File: config.mk
export PLATFORM = asap7
export DESIGN_NAME = johnson_decoder
export DESIGN_NICKNAME = d
export VERILOG_FILES = /design/src/rtl/jdec_pkg.sv /design/src/rtl/johnson_decode_comb.sv /design/src/rtl/johnson_decoder.sv
export SDC_FILE = /design/constraint.sdc
export NUM_CORES = 1
export LEC_CHECK = 0
export ABC_AREA = 1
export BUFFER_PORTS_ARGS = -buffer_cell BUFx2_ASAP7_75t_R
export CORE_MARGIN = 1
export CORE_UTILIZATION = 40
export CORNER = BC
export CTS_BUF_LIST = BUFx8_ASAP7_75t_R BUFx16f_ASAP7_75t_R
export DETAILED_ROUTE_END_ITERATION = 7
export GPL_TIMING_DRIVEN = 1
export PLACE_DENSITY = 0.72
export REMOVE_ABC_BUFFERS = 1
export SETUP_SLACK_MARGIN = 40.0
export SYNTH_ARGS = -nofsm -noshare
export SYNTH_HDL_FRONTEND = slang
export SYNTH_SLANG_ARGS = --single-unit
File: constraint.sdc
# times in ps, capacitances in fF
create_clock -name clk -period 245 [get_ports clk]
set_clock_uncertainty 5 [all_clocks]
set_input_delay 73.5 -clock clk [delete_from_list [all_inputs] [get_ports clk]]
set_output_delay 73.5 -clock clk [all_outputs]
set_load 3 [all_outputs]
File: src/rtl/jdec_pkg.sv
// Shared types, constants and Johnson-code helper functions for the johnson_decoder slice.
// Optional feature macro used by the top: JDEC_ERR_CNT_EN.
package jdec_pkg;

    typedef enum logic [0:0] {
        HUNT   = 1'b0,
        LOCKED = 1'b1
    } jdec_state_e;

    localparam logic [7:0] ERR_CNT_MAX = 8'd255;
    localparam int         JC_MAX_W    = 32;

    // A legal Johnson word has at most one 0/1 boundary between adjacent bits (0*1* or 1*0*).
    function automatic logic jc_legal(input logic [JC_MAX_W-1:0] code, input int n);
        int trans;
        trans = 0;
        for (int i = 0; i < JC_MAX_W - 1; i++) begin
            if ((i < n - 1) && (code[i] != code[i+1])) begin
                trans = trans + 1;
            end else begin
                trans = trans;
            end
        end
        return (trans <= 1);
    endfunction

    // Rising half of the ring counts ones from the MSB; falling half counts down from 2N.
    function automatic int jc_index(input logic [JC_MAX_W-1:0] code, input int n);
        int ones;
        ones = 0;
        for (int i = 0; i < JC_MAX_W; i++) begin
            if ((i < n) && code[i]) begin
                ones = ones + 1;
            end else begin
                ones = ones;
            end
        end
        if (code[0]) begin
            return (2 * n) - ones;
        end else begin
            return ones;
        end
    endfunction

endpackage

File: src/rtl/johnson_decode_comb.sv
// Purely combinational Johnson word -> {legal, binary index}; index forced to 0 on illegal codes.
module johnson_decode_comb
    import jdec_pkg::*;
#(
    parameter int N  = 3,
    parameter int IW = $clog2(2 * N)
) (
    input  logic [N-1:0]  jc_in,
    output logic          legal,
    output logic [IW-1:0] idx
);

    logic [JC_MAX_W-1:0] code_s;
    int                  idx_full_s;

    assign code_s     = JC_MAX_W'(jc_in);
    assign idx_full_s = jc_index(code_s, N);

    // Classify the word and gate the index with legality.
    always_comb begin
        legal = jc_legal(code_s, N);
        if (legal) begin
            idx = IW'(idx_full_s);
        end else begin
            idx = {IW{1'b0}};
        end
    end

endmodule

File: src/rtl/johnson_decoder.sv
// Johnson-code receive checker: decode, illegal/sequence flags, lock FSM.
// Define JDEC_ERR_CNT_EN to add the saturating err_count port.
module johnson_decoder
    import jdec_pkg::*;
#(
    parameter int N        = 3,
    parameter int LOCK_CNT = 3,
    parameter int IW       = $clog2(2 * N)
) (
    input  logic          clk,
    input  logic          reset,
    input  logic          in_valid,
    input  logic [N-1:0]  jc_in,
    output logic          out_valid,
    output logic [IW-1:0] idx_out,
    output logic          illegal,
    output logic          seq_err,
    output logic          locked
`ifdef JDEC_ERR_CNT_EN
    ,
    output logic [7:0]    err_count
`endif
);

    localparam logic [IW-1:0] LAST_IDX = IW'(2 * N - 1);
    localparam logic [3:0]    LOCK_TGT = 4'(LOCK_CNT);

    logic          legal_s;
    logic [IW-1:0] idx_s;
    logic [IW-1:0] expected_s;
    logic          in_seq_s;
    logic          illegal_s;
    logic          seq_err_s;

    jdec_state_e   state_r;
    jdec_state_e   state_nxt_s;
    logic [3:0]    run_cnt_r;
    logic [3:0]    run_cnt_nxt_s;
    logic [3:0]    run_inc_s;
    logic          have_ref_r;
    logic          have_ref_nxt_s;
    logic [IW-1:0] ref_idx_r;
    logic [IW-1:0] ref_idx_nxt_s;

    johnson_decode_comb #(
        .N  (N),
        .IW (IW)
    ) u_decode (
        .jc_in (jc_in),
        .legal (legal_s),
        .idx   (idx_s)
    );

    // Expected successor of the reference index, and the per-sample flags.
    always_comb begin
        if (ref_idx_r == LAST_IDX) begin
            expected_s = {IW{1'b0}};
        end else begin
            expected_s = ref_idx_r + IW'(1);
        end
        in_seq_s  = have_ref_r && (idx_s == expected_s);
        illegal_s = in_valid && !legal_s;
        seq_err_s = in_valid && legal_s && have_ref_r && !in_seq_s;
        run_inc_s = run_cnt_r + 4'd1;
    end

    // State register: FSM, run counter and reference tracking.
    always_ff @(posedge clk) begin
        if (reset) begin
            state_r    <= HUNT;
            run_cnt_r  <= 4'd0;
            have_ref_r <= 1'b0;
            ref_idx_r  <= {IW{1'b0}};
        end else begin
            state_r    <= state_nxt_s;
            run_cnt_r  <= run_cnt_nxt_s;
            have_ref_r <= have_ref_nxt_s;
            ref_idx_r  <= ref_idx_nxt_s;
        end
    end

    // Next-state logic; idle cycles leave everything untouched so gaps never break a sequence.
    always_comb begin
        state_nxt_s    = state_r;
        run_cnt_nxt_s  = run_cnt_r;
        have_ref_nxt_s = have_ref_r;
        ref_idx_nxt_s  = ref_idx_r;
        if (in_valid) begin
            case (state_r)
                HUNT: begin
                    if (!legal_s) begin
                        run_cnt_nxt_s = 4'd0;
                    end else if (!have_ref_r || in_seq_s) begin
                        run_cnt_nxt_s  = run_inc_s;
                        have_ref_nxt_s = 1'b1;
                        ref_idx_nxt_s  = idx_s;
                        if (run_inc_s >= LOCK_TGT) begin
                            state_nxt_s = LOCKED;
                        end else begin
                            state_nxt_s = HUNT;
                        end
                    end else begin
                        run_cnt_nxt_s  = 4'd1;
                        have_ref_nxt_s = 1'b1;
                        ref_idx_nxt_s  = idx_s;
                        if (LOCK_TGT <= 4'd1) begin
                            state_nxt_s = LOCKED;
                        end else begin
                            state_nxt_s = HUNT;
                        end
                    end
                end
                LOCKED: begin
                    if (!legal_s || seq_err_s) begin
                        state_nxt_s    = HUNT;
                        run_cnt_nxt_s  = 4'd0;
                        have_ref_nxt_s = 1'b0;
                    end else begin
                        have_ref_nxt_s = 1'b1;
                        ref_idx_nxt_s  = idx_s;
                    end
                end
                default: begin
                    state_nxt_s    = HUNT;
                    run_cnt_nxt_s  = 4'd0;
                    have_ref_nxt_s = 1'b0;
                end
            endcase
        end else begin
            state_nxt_s = state_r;
        end
    end

    // Result registers: one-cycle pulse per accepted sample, flags zero otherwise.
    always_ff @(posedge clk) begin
        if (reset) begin
            out_valid <= 1'b0;
            idx_out   <= {IW{1'b0}};
            illegal   <= 1'b0;
            seq_err   <= 1'b0;
        end else begin
            out_valid <= in_valid;
            idx_out   <= in_valid ? idx_s : {IW{1'b0}};
            illegal   <= illegal_s;
            seq_err   <= seq_err_s;
        end
    end

    assign locked = (state_r == LOCKED);

`ifdef JDEC_ERR_CNT_EN
    logic [7:0] err_cnt_r;
    logic [7:0] err_cnt_nxt_s;

    // Saturating error count, bumped on the same edge the flag is presented.
    always_comb begin
        if ((illegal_s || seq_err_s) && (err_cnt_r != ERR_CNT_MAX)) begin
            err_cnt_nxt_s = err_cnt_r + 8'd1;
        end else begin
            err_cnt_nxt_s = err_cnt_r;
        end
    end

    // Error counter register.
    always_ff @(posedge clk) begin
        if (reset) begin
            err_cnt_r <= 8'd0;
        end else begin
            err_cnt_r <= err_cnt_nxt_s;
        end
    end

    assign err_count = err_cnt_r;
`endif

endmodule
# [Word-level counts from Yosys, hierarchy flattened]
# Cells that the tools add are included.
[word_totals] reg_bits=15 inputBits=6 output_inout_bits=7 wordCells=61
[classes] add_sub_neg=6 magnitude_cmp=2 n_eq_ne=7 n_mux=22 bitwise=2 n_reduce_logical=14
[op_table] cell="32-bit by 2-bit adder with 32-bit output, second input constant" count=1
[op_table] cell="32-bit by 2-bit <= comparator with 1-bit output, second input constant" count=1
[op_table] cell="32-bit two-way mux" count=1
[op_table] cell="3-bit two-way mux" count=7
[op_table] cell="4-bit two-way mux" count=3
[op_table] cell="4-bit case mux with 2 select lines" count=1
[op_table] cell="1-bit two-way mux" count=7
[op_table] cell="3-bit case mux with 2 select lines" count=1
[op_table] cell="1-bit logical AND" count=5
[op_table] cell="4-bit by 1-bit adder with 4-bit output, second input constant" count=1
[op_table] cell="4-bit by 2-bit greater-or-equal comparator with 1-bit output, second input constant" count=1
[op_table] cell="2-bit inequality test, second input constant" count=2
[op_table] cell="1-bit case mux with 2 select lines" count=2
[op_table] cell="2-bit AND reduction" count=2
[op_table] cell="3-bit by 1-bit adder with 3-bit output, second input constant" count=1
[op_table] cell="3-bit by 2-bit adder with 3-bit output, second input constant" count=1
[op_table] cell="3-bit == test" count=1
[op_table] cell="3-bit == test, second input constant" count=1
[op_table] cell="1-bit zero test" count=3
[op_table] cell="3-bit AND reduction" count=1
[op_table] cell="2-bit by 3-bit subtractor with 3-bit output, first input constant" count=1
[op_table] cell="1-bit by 1-bit adder with 2-bit output, second input constant" count=1
[op_table] cell="1-bit logical OR" count=2
[op_table] cell="1-bit inequality test" count=2
[op_table] cell="other kinds (3)" count=4

# [Longest topological paths before layout]
# Gate-level depths: netlist of the first run.
[logic_depth] ltp_word=15 ltp_mapped=10 depth_no_buf=9

# [Modules after synthesis]
# Synthesis of the first run repeated with hierarchy kept, for this count alone.
[unflattened] cells_unflattened=120 hier_area_um2=14.347
[by_module_without_submodules] module="johnson_decoder" n_inst=1 cells_per_inst=110 area_per_inst_um2=13.414 seq_area_each_um2=4.374
[by_module_without_submodules] module="johnson_decode_comb" n_inst=1 cells_per_inst=10 area_per_inst_um2=0.933 seq_area_each_um2=0.000

# [Worst setup path after synthesis of the first run]
# Ideal clock, no wire load.
[synth_path] path_type="input-to-reg" startpoint="input port jc_in[2]" endpoint="register run_cnt_r[3]" setup_time_ps=15.4 arrival_ps=199.2 required_ps=224.6 slack_ps=25.4 path_stages=8 n_path_buf=0 cell_sequence="INVx1 AOI21x1 OAI21x1 XOR2x2 AOI21x1 OAI21x1 AOI21x1 NOR2x2"
[synth_between] elab_chain_cells=11 elab_cells_between_ends=21 classes_between="add/sub (1); order compare (1); eq/ne (3); mux (7); reduce/logical (9)"
[synth_lines] element="start: declaration" line_no="johnson_decoder.sv:13" rtl="input logic [N-1:0] jc_in,"
[synth_lines] element="1-bit inequality test / 3-bit two-way mux (equally long branches)" line_no="jdec_pkg.sv:18, jdec_pkg.sv:32"
[synth_lines] element="32-bit two-way mux / 2-bit by 3-bit subtractor with 3-bit output (equally long branches)" line_no="jdec_pkg.sv:18, jdec_pkg.sv:39"
[synth_lines] element="32-bit by 2-bit <= comparator with 1-bit output / 3-bit two-way mux (equally long branches)" line_no="jdec_pkg.sv:24, jdec_pkg.sv:38"
[synth_lines] element="3-bit two-way mux" line_no="johnson_decode_comb.sv:22" rtl="if (legal) begin"
[synth_lines] element="3-bit == test" line_no="johnson_decoder.sv:61" rtl="in_seq_s = have_ref_r && (idx_s == expected_s);"
[synth_lines] element="1-bit logical AND" line_no="johnson_decoder.sv:61"
[synth_lines] element="1-bit zero test" line_no="johnson_decoder.sv:63" rtl="seq_err_s = in_valid && legal_s && have_ref_r && !in_seq_s;"
[synth_lines] element="1-bit logical AND" line_no="johnson_decoder.sv:63"
[synth_lines] element="1-bit logical OR" line_no="johnson_decoder.sv:114" rtl="if (!legal_s || seq_err_s) begin"
[synth_lines] element="2-bit by 1-bit inequality test with 1-bit output (no source line)"
[synth_lines] element="2-bit AND reduction (no source line)"
[synth_lines] element="end signal: assignment" line_no="johnson_decoder.sv:76" rtl="run_cnt_r <= run_cnt_nxt_s;"
[synth_lines] element="end: declaration" line_no="johnson_decoder.sv:37" rtl="logic [3:0] run_cnt_r;"
# Parallel ways exist; a longest one is shown, timed or not.
# A chain may end at the register's enable or synchronous reset.

# [Final worst setup path of the first run]
[layout_path] startpoint="register state_r (netlist: locked)" endpoint="output port locked"
[layout_rtl] element="start: declaration" line_no="johnson_decoder.sv:35" rtl="jdec_state_e state_r;"
[layout_rtl] element="start signal: assignment" line_no="johnson_decoder.sv:75" rtl="state_r <= state_nxt_s;"
[layout_rtl] element="end: declaration" line_no="johnson_decoder.sv:18" rtl="output logic locked"
# No word-level cell between the ends.

==> impl_metrics.py, run 1 <==
metrics = {
    "critical_path": {
        "end_kind": "output port",
        "crit_slowest_cell": "DFFHQNx1",
        "crit_chain": "INVx1 -> BUFx2",
        "crit_type": "reg2out",
        "max_stage_delay_ps": 49,
        "cp_num_buf_inv": 2,
        "crit_path_max_fanout": 5,
        "rr_startpoint": "ref_idx_r[0]",
        "reg2reg_depth": 10,
        "crit_required_ps": 167,
        "r2r_setup_slack_ps": 44,
        "crit_family": "flip-flops",
        "crit_arrival_ps": 123,
        "critPathLaunchType": "flop",
        "worstReg2RegEnd": "run_cnt_r[1]",
    },
    "final_layout": {
        "nNetsFinal": 147,
        "final_area_um2": 17.7,
        "antenna_cells": 0,
        "area_growth_pct": 23.1,
        "fin_cells": 182,
        "drive_gt1_share_pct": 36.4,
        "filler_cell_count": 188,
    },
    "placed_design": {
        "place_inst": 175,
        "io_buffers": 12,
        "gp_congestion": 0.484,
        "place_area_um2": 16.5,
        "dp_hpwl_um": 172,
    },
    "clocking": {
        "clk_pin_slew_worst_paths_ps": 10,
        "cts_tree": "built",
        "numCtsBuffers": 3,
        "cts_sinks": 15,
        "insertion_delay_ps": 33,
        "cts-root-buf": "BUFx8",
        "h-tree-depth": 1,
        "clk_path_buf_depth": 2,
    },
    "logic_synthesis": {
        "synthXorXnorAreaFrac_pct": 7.91,
        "synth_most_common_cell": "INVx1",
        "avgSynthCellArea_um2": 0.120,
        "synth_top_area_share_pct": 30.4,
        "async_reset_ff_share_pct": 0,
        "ys_types": 23,
        "ys_ff_latch": 15,
        "yosysWarnings": 1,
        "synth-simple-area-share_pct": 27.0,
        "yosys-top-cells-area": "DFFHQNx1, AOI21x1, OAI21x1",
        "synthAdderAreaFrac_pct": 0,
        "yosys_most_used_dff": "DFFHQNx1",
        "synth_top_area_cell": "DFFHQNx1",
        "synth.top_cells.by_count": "INVx1, DFFHQNx1, NAND2x1",
        "synth_compound_area_share_pct": 23.5,
        "synth_comb_area_leader": "simple AND/OR/NAND/NOR gates",
        "synth-seq-area-share_pct": 30.4,
        "synthCells": 120,
        "syn_area_um2": 14.4,
    },
    "floorplan": {
        "start_util_pct": 42.7,
        "die_x_um": 7.99,
        "fp.dieArea_um2": 63.9,
        "io_pins": 13,
        "die_h_um": 7.99,
        "fp-row-count": 21,
        "core_area_um2": 33.7,
    },
    "grt": {
        "grt_usage_pct": 4.27,
        "grt_max_degree": 10,
        "grt_first_pass_wirelength_um": 361,
        "gr-total-overflow": 0,
        "grt_pass1_vias": 886,
    },
    "timing": {
        "fmax_mhz": 4950,
        "hold_viol_final": 0,
        "tns_ps": 0,
        "slew-limit-headroom_pct": 86.3,
        "rsz0062_at_grt": "yes",
        "slew_violations": 0,
        "setup_viol": 0,
        "tightest_slew_ps": 43.7,
        "holdWs_ps": 48.3,
        "finalCritPeriodShare_pct": 82.4,
        "finalCriticalPeriod_ps": 202,
    },
    "power": {
        "p_leak_uw": 0.0106,
        "clkPwrFrac_pct": 34.4,
        "irDropWorstVdd_mv": 3.35,
        "power.switching_uw": 77.0,
        "p_per_area_nw_per_um2": 14700,
        "seqPwrFrac_pct": 40.4,
        "p_sw_share_pct": 29.7,
        "comb_power_share_pct": 25.2,
        "internal_power_uw": 183,
    },
    "route": {
        "drt_iter0_markers": 19,
        "wire_per_inst_um": 1.13,
        "ant_nets": 0,
        "via_per_inst": 5.19,
        "drc_errors": 0,
        "dr.pass1.iters": 2,
        "vias": 945,
        "routed_wirelength_um": 205,
    },
    "job": {
        "max_cap_viol_count": 0,
    },
    "hold_path": {
        "worst_hold_path.num_cells": 3,
        "worstHoldStart": "run_cnt_r[3]",
        "whs_endpoint": "run_cnt_r[3]",
        "worstHoldPathType": "reg2reg",
    },
    "outcome": {
        "status": "complete, no violations",
    },
}
cells in the final DEF (no fill, tap or decap):
master     n
NAND2x1   11
NOR2x2     2
AOI21x1   12
NOR3x1     3
NOR2x1    11
INVx1     20
BUFx8      3
OAI21x1   12
OA21x2     2
DFFHQNx1  12
DFFHQNx2   3
XNOR2x1    1
BUFx3      7
INVx8      1
OA211x2    1
BUFx4f     1
AND2x2     4
INVx2      5
XNOR2x2    1
AND3x1     3
BUFx2     10
XOR2x2     5
NAND2x2    4
INVx6      1
AO21x1     3
INVx3      1
NAND3x1    1
flip-flops by register name, indices dropped and copies added, names as in the netlist:
register,flops
locked,1
run_cnt_r,4
out_valid,1
ref_idx_r,3
illegal,1
seq_err,1
have_ref_r,1
idx_out,3
kinds of logic after synthesis:
group,after synthesis
AO/OA/AOI/OAI,30
XOR/XNOR,7
buffers and inverters,29
flip-flops,15
AND/OR/NAND/NOR,39
how the worst max path moves through the flow:
stage | from | to | slack (ps) | depth (start not counted)
global placement | jc_in[2] | run_cnt_r[3] | 5 | 9
floorplan | jc_in[2] | run_cnt_r[3] | 25 | 8
detailed placement | jc_in[2] | run_cnt_r[1] | 2 | 10
global route | jc_in[0] | run_cnt_r[1] | 39 | 10
CTS | ref_idx_r[0] | run_cnt_r[1] | 42 | 10
finish | locked | locked | 43 | 2
repair_timing:
action                     CTS  global route
setup buffers                0             3
hold buffers                 0             0
resized for setup            2            11
setup endpoints to repair    4             4
pin swaps                    2             7
tightest hold or removal path: cells and delay by family (launching register included):
kind,cells,cell delay (ps)
compound gates,1,11
buf+inv,1,9
flops,1,39
simple gates,1,6
cell type report:
| class | count | area (um^2) | share of cell area, % |
|---|---|---|---|
| multi-input combinational | 76 | 8.57 | 48.4 |
| sequential | 15 | 4.42 | 25.0 |
| timing repair buffer | 18 | 1.46 | 8.24 |
| inverter | 27 | 1.44 | 8.15 |
| tap | 42 | 1.22 | 6.92 |
| clock buffer | 3 | 0.525 | 2.97 |
| clock inverter | 1 | 0.0583 | 0.329 |
power by group through the flow:
stage          sequential [uW]  clock [uW]  combinational [uW]
2_1_floorplan              106           0                51.1
3_3_place_gp               107           0                61.8
3_5_place_dp               107           0                62.3
4_1_cts                    105        90.2                62.5
5_1_grt                    105        93.2                68.0
6_report                   105        89.3                65.4
stage by stage:
step | power (uW) | setup WS [ps] | utilization [%]
floorplan | 158 | 25.3 | -
global placement | 169 | 5.46 | 49.0
detailed placement | 169 | 2.47 | 49.0
CTS | 257 | 41.8 | 50.9
global route | 266 | 39.3 | 52.6
finish | 260 | 43.1 | 52.6
layer usage:
metal	routed length (um)	global-route usage (%)	vias to the layer above
M4	14	1.19	5
M5	7	1.84	0
M2	87	9.92	498
M7	0	0	-
M6	0	0	0
M1	-	-	406
M3	97	7.99	36
No activity file was read; power rests on OpenSTA's default activity.
==> run 2, diff against run 1 <==
Settings changed: PLACE_DENSITY 0.72 to 0.74.
Clock period 245 ps to 180 ps, I/O delays scaled along.
==> run 2 against run 1 <==
The run now ends with negative setup slack unresolved. Die area stayed put. Clock-buffer cell count stayed put. Total power is 43% higher. Highest routed layer unchanged.
==> impl_metrics.py, run 2 (same netlist as run 1, synthesis figures left out) <==
metrics = {
    "outcome": {
        "status": "finished with violations",
        "violations": "negative setup slack",
    },
    "timing": {
        "tightest_slew_ps": 42.7,
        "fmax_mhz": 5200,
        "finalCritPeriodShare_pct": 107,
        "slew-limit-headroom_pct": 86.7,
        "holdWs_ps": 31.1,
        "rsz0062_at_grt": "yes",
        "setup_slack_ps": -12.4,
        "slew_violations": 0,
        "hold_viol_final": 0,
        "finalCriticalPeriod_ps": 192,
        "setup_viol": 9,
    },
    "floorplan": {
        "die_x_um": 7.99,
        "start_util_pct": 42.7,
        "io_pins": 13,
        "fp.dieArea_um2": 63.9,
        "fp-row-count": 21,
        "die_h_um": 7.99,
        "core_area_um2": 33.7,
    },
    "job": {
        "max_cap_viol_count": 0,
    },
    "critical_path": {
        "cp_num_buf_inv": 3,
        "crit_path_max_fanout": 5,
        "crit_required_ps": 200,
        "crit_type": "reg2reg",
        "max_stage_delay_ps": 38,
        "critPathLaunchType": "flop",
        "end_kind": "flop",
        "crit_arrival_ps": 213,
        "crit_family": "compound AO/OA/AOI/OAI gates",
        "crit_chain": "BUFx6f -> INVx6 -> NAND2x2 -> NAND2x2 -> XOR2x2 -> OAI21x1 -> OAI21x1 -> AOI21x1 -> BUFx3 -> AOI21x1",
        "crit_slowest_cell": "DFFHQNx1",
    },
    "grt": {
        "grt_first_pass_wirelength_um": 412,
        "grt_pass1_vias": 1013,
        "globalRoutem3Util_pct": 9.45,
        "gr-usage-m2_pct": 10.6,
        "busiest_layer": "M2",
        "use_m4_pct": 1.51,
        "gr-total-overflow": 0,
        "grt_max_degree": 10,
        "grt_usage_pct": 4.90,
    },
    "final_layout": {
        "layout_common_cells": "BUFx3, INVx1, DFFHQNx1, NAND2x1",
        "final_common_cell": "BUFx3",
        "nNetsFinal": 165,
        "antenna_cells": 0,
        "regMostFlops": "run_cnt_r",
        "final_area_um2": 19.4,
        "largest_reg_flops": 4,
        "largestRegisters": "run_cnt_r (4), idx_out (3), ref_idx_r (3)",
        "drive_gt1_share_pct": 39.9,
        "area_growth_pct": 34.7,
    },
    "clocking": {
        "numCtsBuffers": 3,
        "clk_path_buf_depth": 2,
        "cts-root-buf": "BUFx8",
        "cts_sinks": 15,
        "insertion_delay_ps": 33,
        "h-tree-depth": 1,
        "cts_tree": "built",
        "clk_pin_slew_worst_paths_ps": 10,
    },
    "route": {
        "dr.pass1.iters": 2,
        "wl_m4_um": 11,
        "wire_per_inst_um": 1.14,
        "wl_m2_um": 96,
        "drc_errors": 0,
        "wl_m3_um": 109,
        "ant_nets": 0,
        "via_per_inst": 4.85,
        "routed_wirelength_um": 228,
        "vias": 970,
        "drt_iter0_markers": 12,
    },
    "placed_design": {
        "gp_congestion": 0.458,
        "dp_hpwl_um": 184,
        "place_area_um2": 18.2,
        "io_buffers": 12,
    },
    "power": {
        "p_leak_uw": 0.0126,
        "p_per_area_nw_per_um2": 19100,
        "irDropWorstVdd_mv": 4.99,
    },
    "hold_path": {
        "worstHoldPathType": "in2reg",
    },
}
==> run 2: where the power goes <==
group	internal (uW)	switching [uW]	total, uW	leakage, uW
Sequential	134	4.57	139	0.00249
Combinational	51.1	58.8	110	0.00961
Clock	77.1	44.2	121	0.000489
Total	263	108	370	0.0126
==> run 2: through the flow <==
stage | instances | setup WS (ps) | utilization, % | total power [uW] | setup TNS (ps)
2_1_floorplan | 118 | -30.6 | - | 214 | -227
3_3_place_gp | 192 | -37.5 | 54.0 | 245 | -320
3_5_place_dp | 192 | -42.0 | 54.0 | 246 | -355
4_1_cts | 200 | -11.7 | 57.5 | 373 | -76.3
5_1_grt | 200 | -19.3 | 57.5 | 381 | -140
6_report | 200 | -12.4 | 57.5 | 370 | -79.8
==> run 2: what timing repair did <==
action	CTS	global route
hold buffers	0	0
setup endpoints to repair	17	17
setup buffers	4	0
endpoints found under the hold margin	0	0
pin swaps	9	3
gates resized for setup	11	0
==> run 2: cell type report <==
class                           instances  area (um^2)
Tap cell                               42         1.22
Clock buffer                            3        0.525
Inverter                               27         1.40
Sequential cell                        15         4.39
Fill cell                             174         14.3
Multi-Input combinational cell         76         8.46
Timing Repair Buffer                   36         3.31
Clock inverter                          1       0.0583
==> run 2: layer usage <==
layer	up-vias	part of all wire, %
M1	443	-
M2	496	42
M3	25	48
M4	6	4.8
M5	0	3.9
M6	0	0
M7	-	0
==> run 2: worst reg2reg max path, stage by stage (launching register included) <==
cell and delay [ps]:
DFFHQNx1 38, BUFx6f 19, INVx6 8, NAND2x2 7
NAND2x2 11, XOR2x2 27, OAI21x1 9, OAI21x1 14
AOI21x1 19, BUFx3 20, AOI21x1 7
==> run 2: path summary, 6_finish.rpt <==
path	start	to	slack [ps]	cells past startpoint
worst max-delay path	ref_idx_r[0]	locked	-12	10
worst max register to register	ref_idx_r[0]	locked	-12	10
worst min-delay path	reset	run_cnt_r[2]	31	2
worst min register to register	run_cnt_r[3]	run_cnt_r[3]	51	3
==> run 3, diff against run 2 <==
Settings changed: ABC_AREA 1 to not set, PLACE_DENSITY 0.74 to 0.72.
Clock period 180 ps to 235 ps, I/O delays scaled along.
==> run 3 against run 2 <==
Via count grew 7.9%. Clock power shrank 25%. Core utilization shrank 5.0 points. Clock-buffer cell count is the same. Critical path depth shrank 4. Total power shrank 28%. The flow now finishes without violations.
==> impl_metrics.py, run 3 <==
metrics = {
    "grt": {
        "grt_max_degree": 14,
        "grt_first_pass_wirelength_um": 425,
        "grt_usage_pct": 5.37,
        "gr-total-overflow": 0,
        "grt_pass1_vias": 1033,
    },
    "timing": {
        "hold_viol_final": 0,
        "holdWs_ps": 44.6,
        "finalCriticalPeriod_ps": 196,
        "rsz0062_at_grt": "yes",
        "setup_viol": 0,
        "slew-limit-headroom_pct": 86.7,
        "slew_violations": 0,
        "finalCritPeriodShare_pct": 83.3,
        "tightest_slew_ps": 42.4,
        "fmax_mhz": 5110,
    },
    "logic_synthesis": {
        "yosys-top-cells-area": "DFFHQNx1, AOI211x1, INVx1",
        "ys_ff_latch": 15,
        "synth_most_common_cell": "INVx1",
        "syn_area_um2": 13.6,
        "synth_top_area_cell": "DFFHQNx1",
        "ys_types": 29,
        "synth.top_cells.by_count": "INVx1, DFFHQNx1, AO21x1",
        "avgSynthCellArea_um2": 0.126,
        "async_reset_ff_share_pct": 0,
        "yosysWarnings": 1,
        "yosys_most_used_dff": "DFFHQNx1",
        "synth_top_area_share_pct": 32.2,
        "synthCells": 108,
        "synth-seq-area-share_pct": 32.2,
    },
    "placed_design": {
        "dp_hpwl_um": 175,
        "place_area_um2": 15.6,
        "gp_congestion": 0.482,
        "place_inst": 164,
        "io_buffers": 12,
    },
    "final_layout": {
        "regMostFlops": "run_cnt_r",
        "layout_common_cells": "INVx1, BUFx3, DFFHQNx1, BUFx2, AO21x1",
        "final_area_um2": 17.2,
        "nNetsFinal": 139,
        "largest_reg_flops": 4,
        "largestRegisters": "run_cnt_r (4), idx_out (3), ref_idx_r (3)",
        "fin_cells": 174,
        "fin_util_pct": 52.5,
        "final_common_cell": "INVx1",
        "antenna_cells": 0,
        "drive_gt1_share_pct": 36.4,
        "area_growth_pct": 26.6,
    },
    "route": {
        "wire_per_inst_um": 1.40,
        "ant_nets": 0,
        "via_per_inst": 6.02,
        "wl_m4_um": 20,
        "wl_m3_um": 125,
        "routed_wirelength_um": 244,
        "drc_errors": 0,
        "wl_m2_um": 87,
        "dr.pass1.iters": 2,
        "drt_iter0_markers": 63,
        "vias": 1047,
    },
    "critical_path": {
        "max_stage_delay_ps": 49,
        "crit_chain": "INVx1 -> OR4x1 -> AND5x2 -> OA31x2 -> OR5x1 -> AOI221x1",
        "crit_slowest_cell": "DFFHQNx1",
        "crit_type": "reg2reg",
        "crit_required_ps": 251,
        "crit_path_max_fanout": 5,
        "crit_arrival_ps": 212,
        "end_kind": "flop",
        "critPathLaunchType": "flop",
    },
    "power": {
        "p_per_area_nw_per_um2": 15400,
        "internal_power_uw": 193,
        "irDropWorstVdd_mv": 9.86,
        "clkPwrFrac_pct": 34.2,
        "comb_power_share_pct": 23.9,
        "power.switching_uw": 72.5,
        "seqPwrFrac_pct": 41.9,
        "p_sw_share_pct": 27.3,
        "p_leak_uw": 0.00978,
    },
    "job": {
        "max_cap_viol_count": 0,
    },
    "clocking": {
        "postCtsHoldBufs": 0,
        "insertion_delay_ps": 33,
        "numCtsBuffers": 3,
        "h-tree-depth": 1,
        "cts-root-buf": "BUFx8",
        "clk_path_buf_depth": 2,
        "cts_sinks": 15,
        "clk_pin_slew_worst_paths_ps": 10,
        "cts_tree": "built",
    },
    "hold_path": {
        "worstHoldPathType": "reg2reg",
    },
    "floorplan": {
        "die_h_um": 7.83,
        "core_area_um2": 32.8,
        "io_pins": 13,
        "die_x_um": 7.83,
        "start_util_pct": 41.4,
        "fp-row-count": 21,
        "fp.dieArea_um2": 61.2,
    },
    "outcome": {
        "status": "complete, no violations",
    },
}
run 3: critical path: cells and delay by family (launching register included):
kind | cells | cell delay (ps)
flops | 1 | 49
simple gates | 3 | 87
buf+inv | 1 | 9
compound gates | 2 | 34
run 3: kinds of logic after synthesis:
logic type / share of synthesized area (%)
DFF: 32.2
xor gates and xnor gates: 1.18
AOI/OAI and AO/OA: 25.7
and+or+nand+nor: 27.6
buffers and inverters: 13.3
run 3: layer usage:
metal / track usage (%) / vias up / share of wire [%]
M6: 0 / 0 / 0
M3: 12.0 / 60 / 51
M1: - / 429 / -
M2: 10.8 / 546 / 36
M4: 1.32 / 12 / 8.2
M5: 1.87 / 0 / 4.1
M7: 0 / - / 0
run 3: power groups by stage:
stage,clock [uW],sequential (uW),combinational (uW)
after floorplan,0,114,35.5
after global placement,0,115,53.0
after detailed placement,0,115,53.9
after CTS,91.9,111,62.2
after global routing,95.0,112,65.8
final,90.8,111,63.4
run 3: metrics by stage:
step | worst slack (ps) | TNS, ps | power, uW
floorplan | 16.3 | 0 | 149
global placement | -2.21 | -3.78 | 168
detailed placement | -4.38 | -15.4 | 168
CTS | 38.1 | 0 | 265
global route | 36.4 | 0 | 272
finish | 39.2 | 0 | 266
run 3: path summary, 6_finish.rpt:
check,from,to,slack [ps],cells after the start
hold reg to reg,ref_idx_r[2],ref_idx_r[2],45,1
setup / recovery,ref_idx_r[1],locked,39,6
setup reg to reg,ref_idx_r[1],locked,39,6
hold / removal,ref_idx_r[2],ref_idx_r[2],45,1
run 3: cell type report:
| type | count | area [um^2] |
|---|---|---|
| fillers | 157 | 15.6 |
| inverters | 19 | 0.904 |
| repair buffers | 27 | 2.30 |
| well taps | 42 | 1.22 |
| multi-input cells | 67 | 7.79 |
| clock inverters | 1 | 0.0437 |
| clock buffers | 3 | 0.525 |
| flip-flops and latches | 15 | 4.40 |
run 3: timing repair:
item	4_1_cts	5_1_grt
cloned	1	0
endpoints found under the setup margin	9	7
hold endpoints to repair	0	0
setup buffers	4	1
resized for setup	8	0
pin swaps	5	1
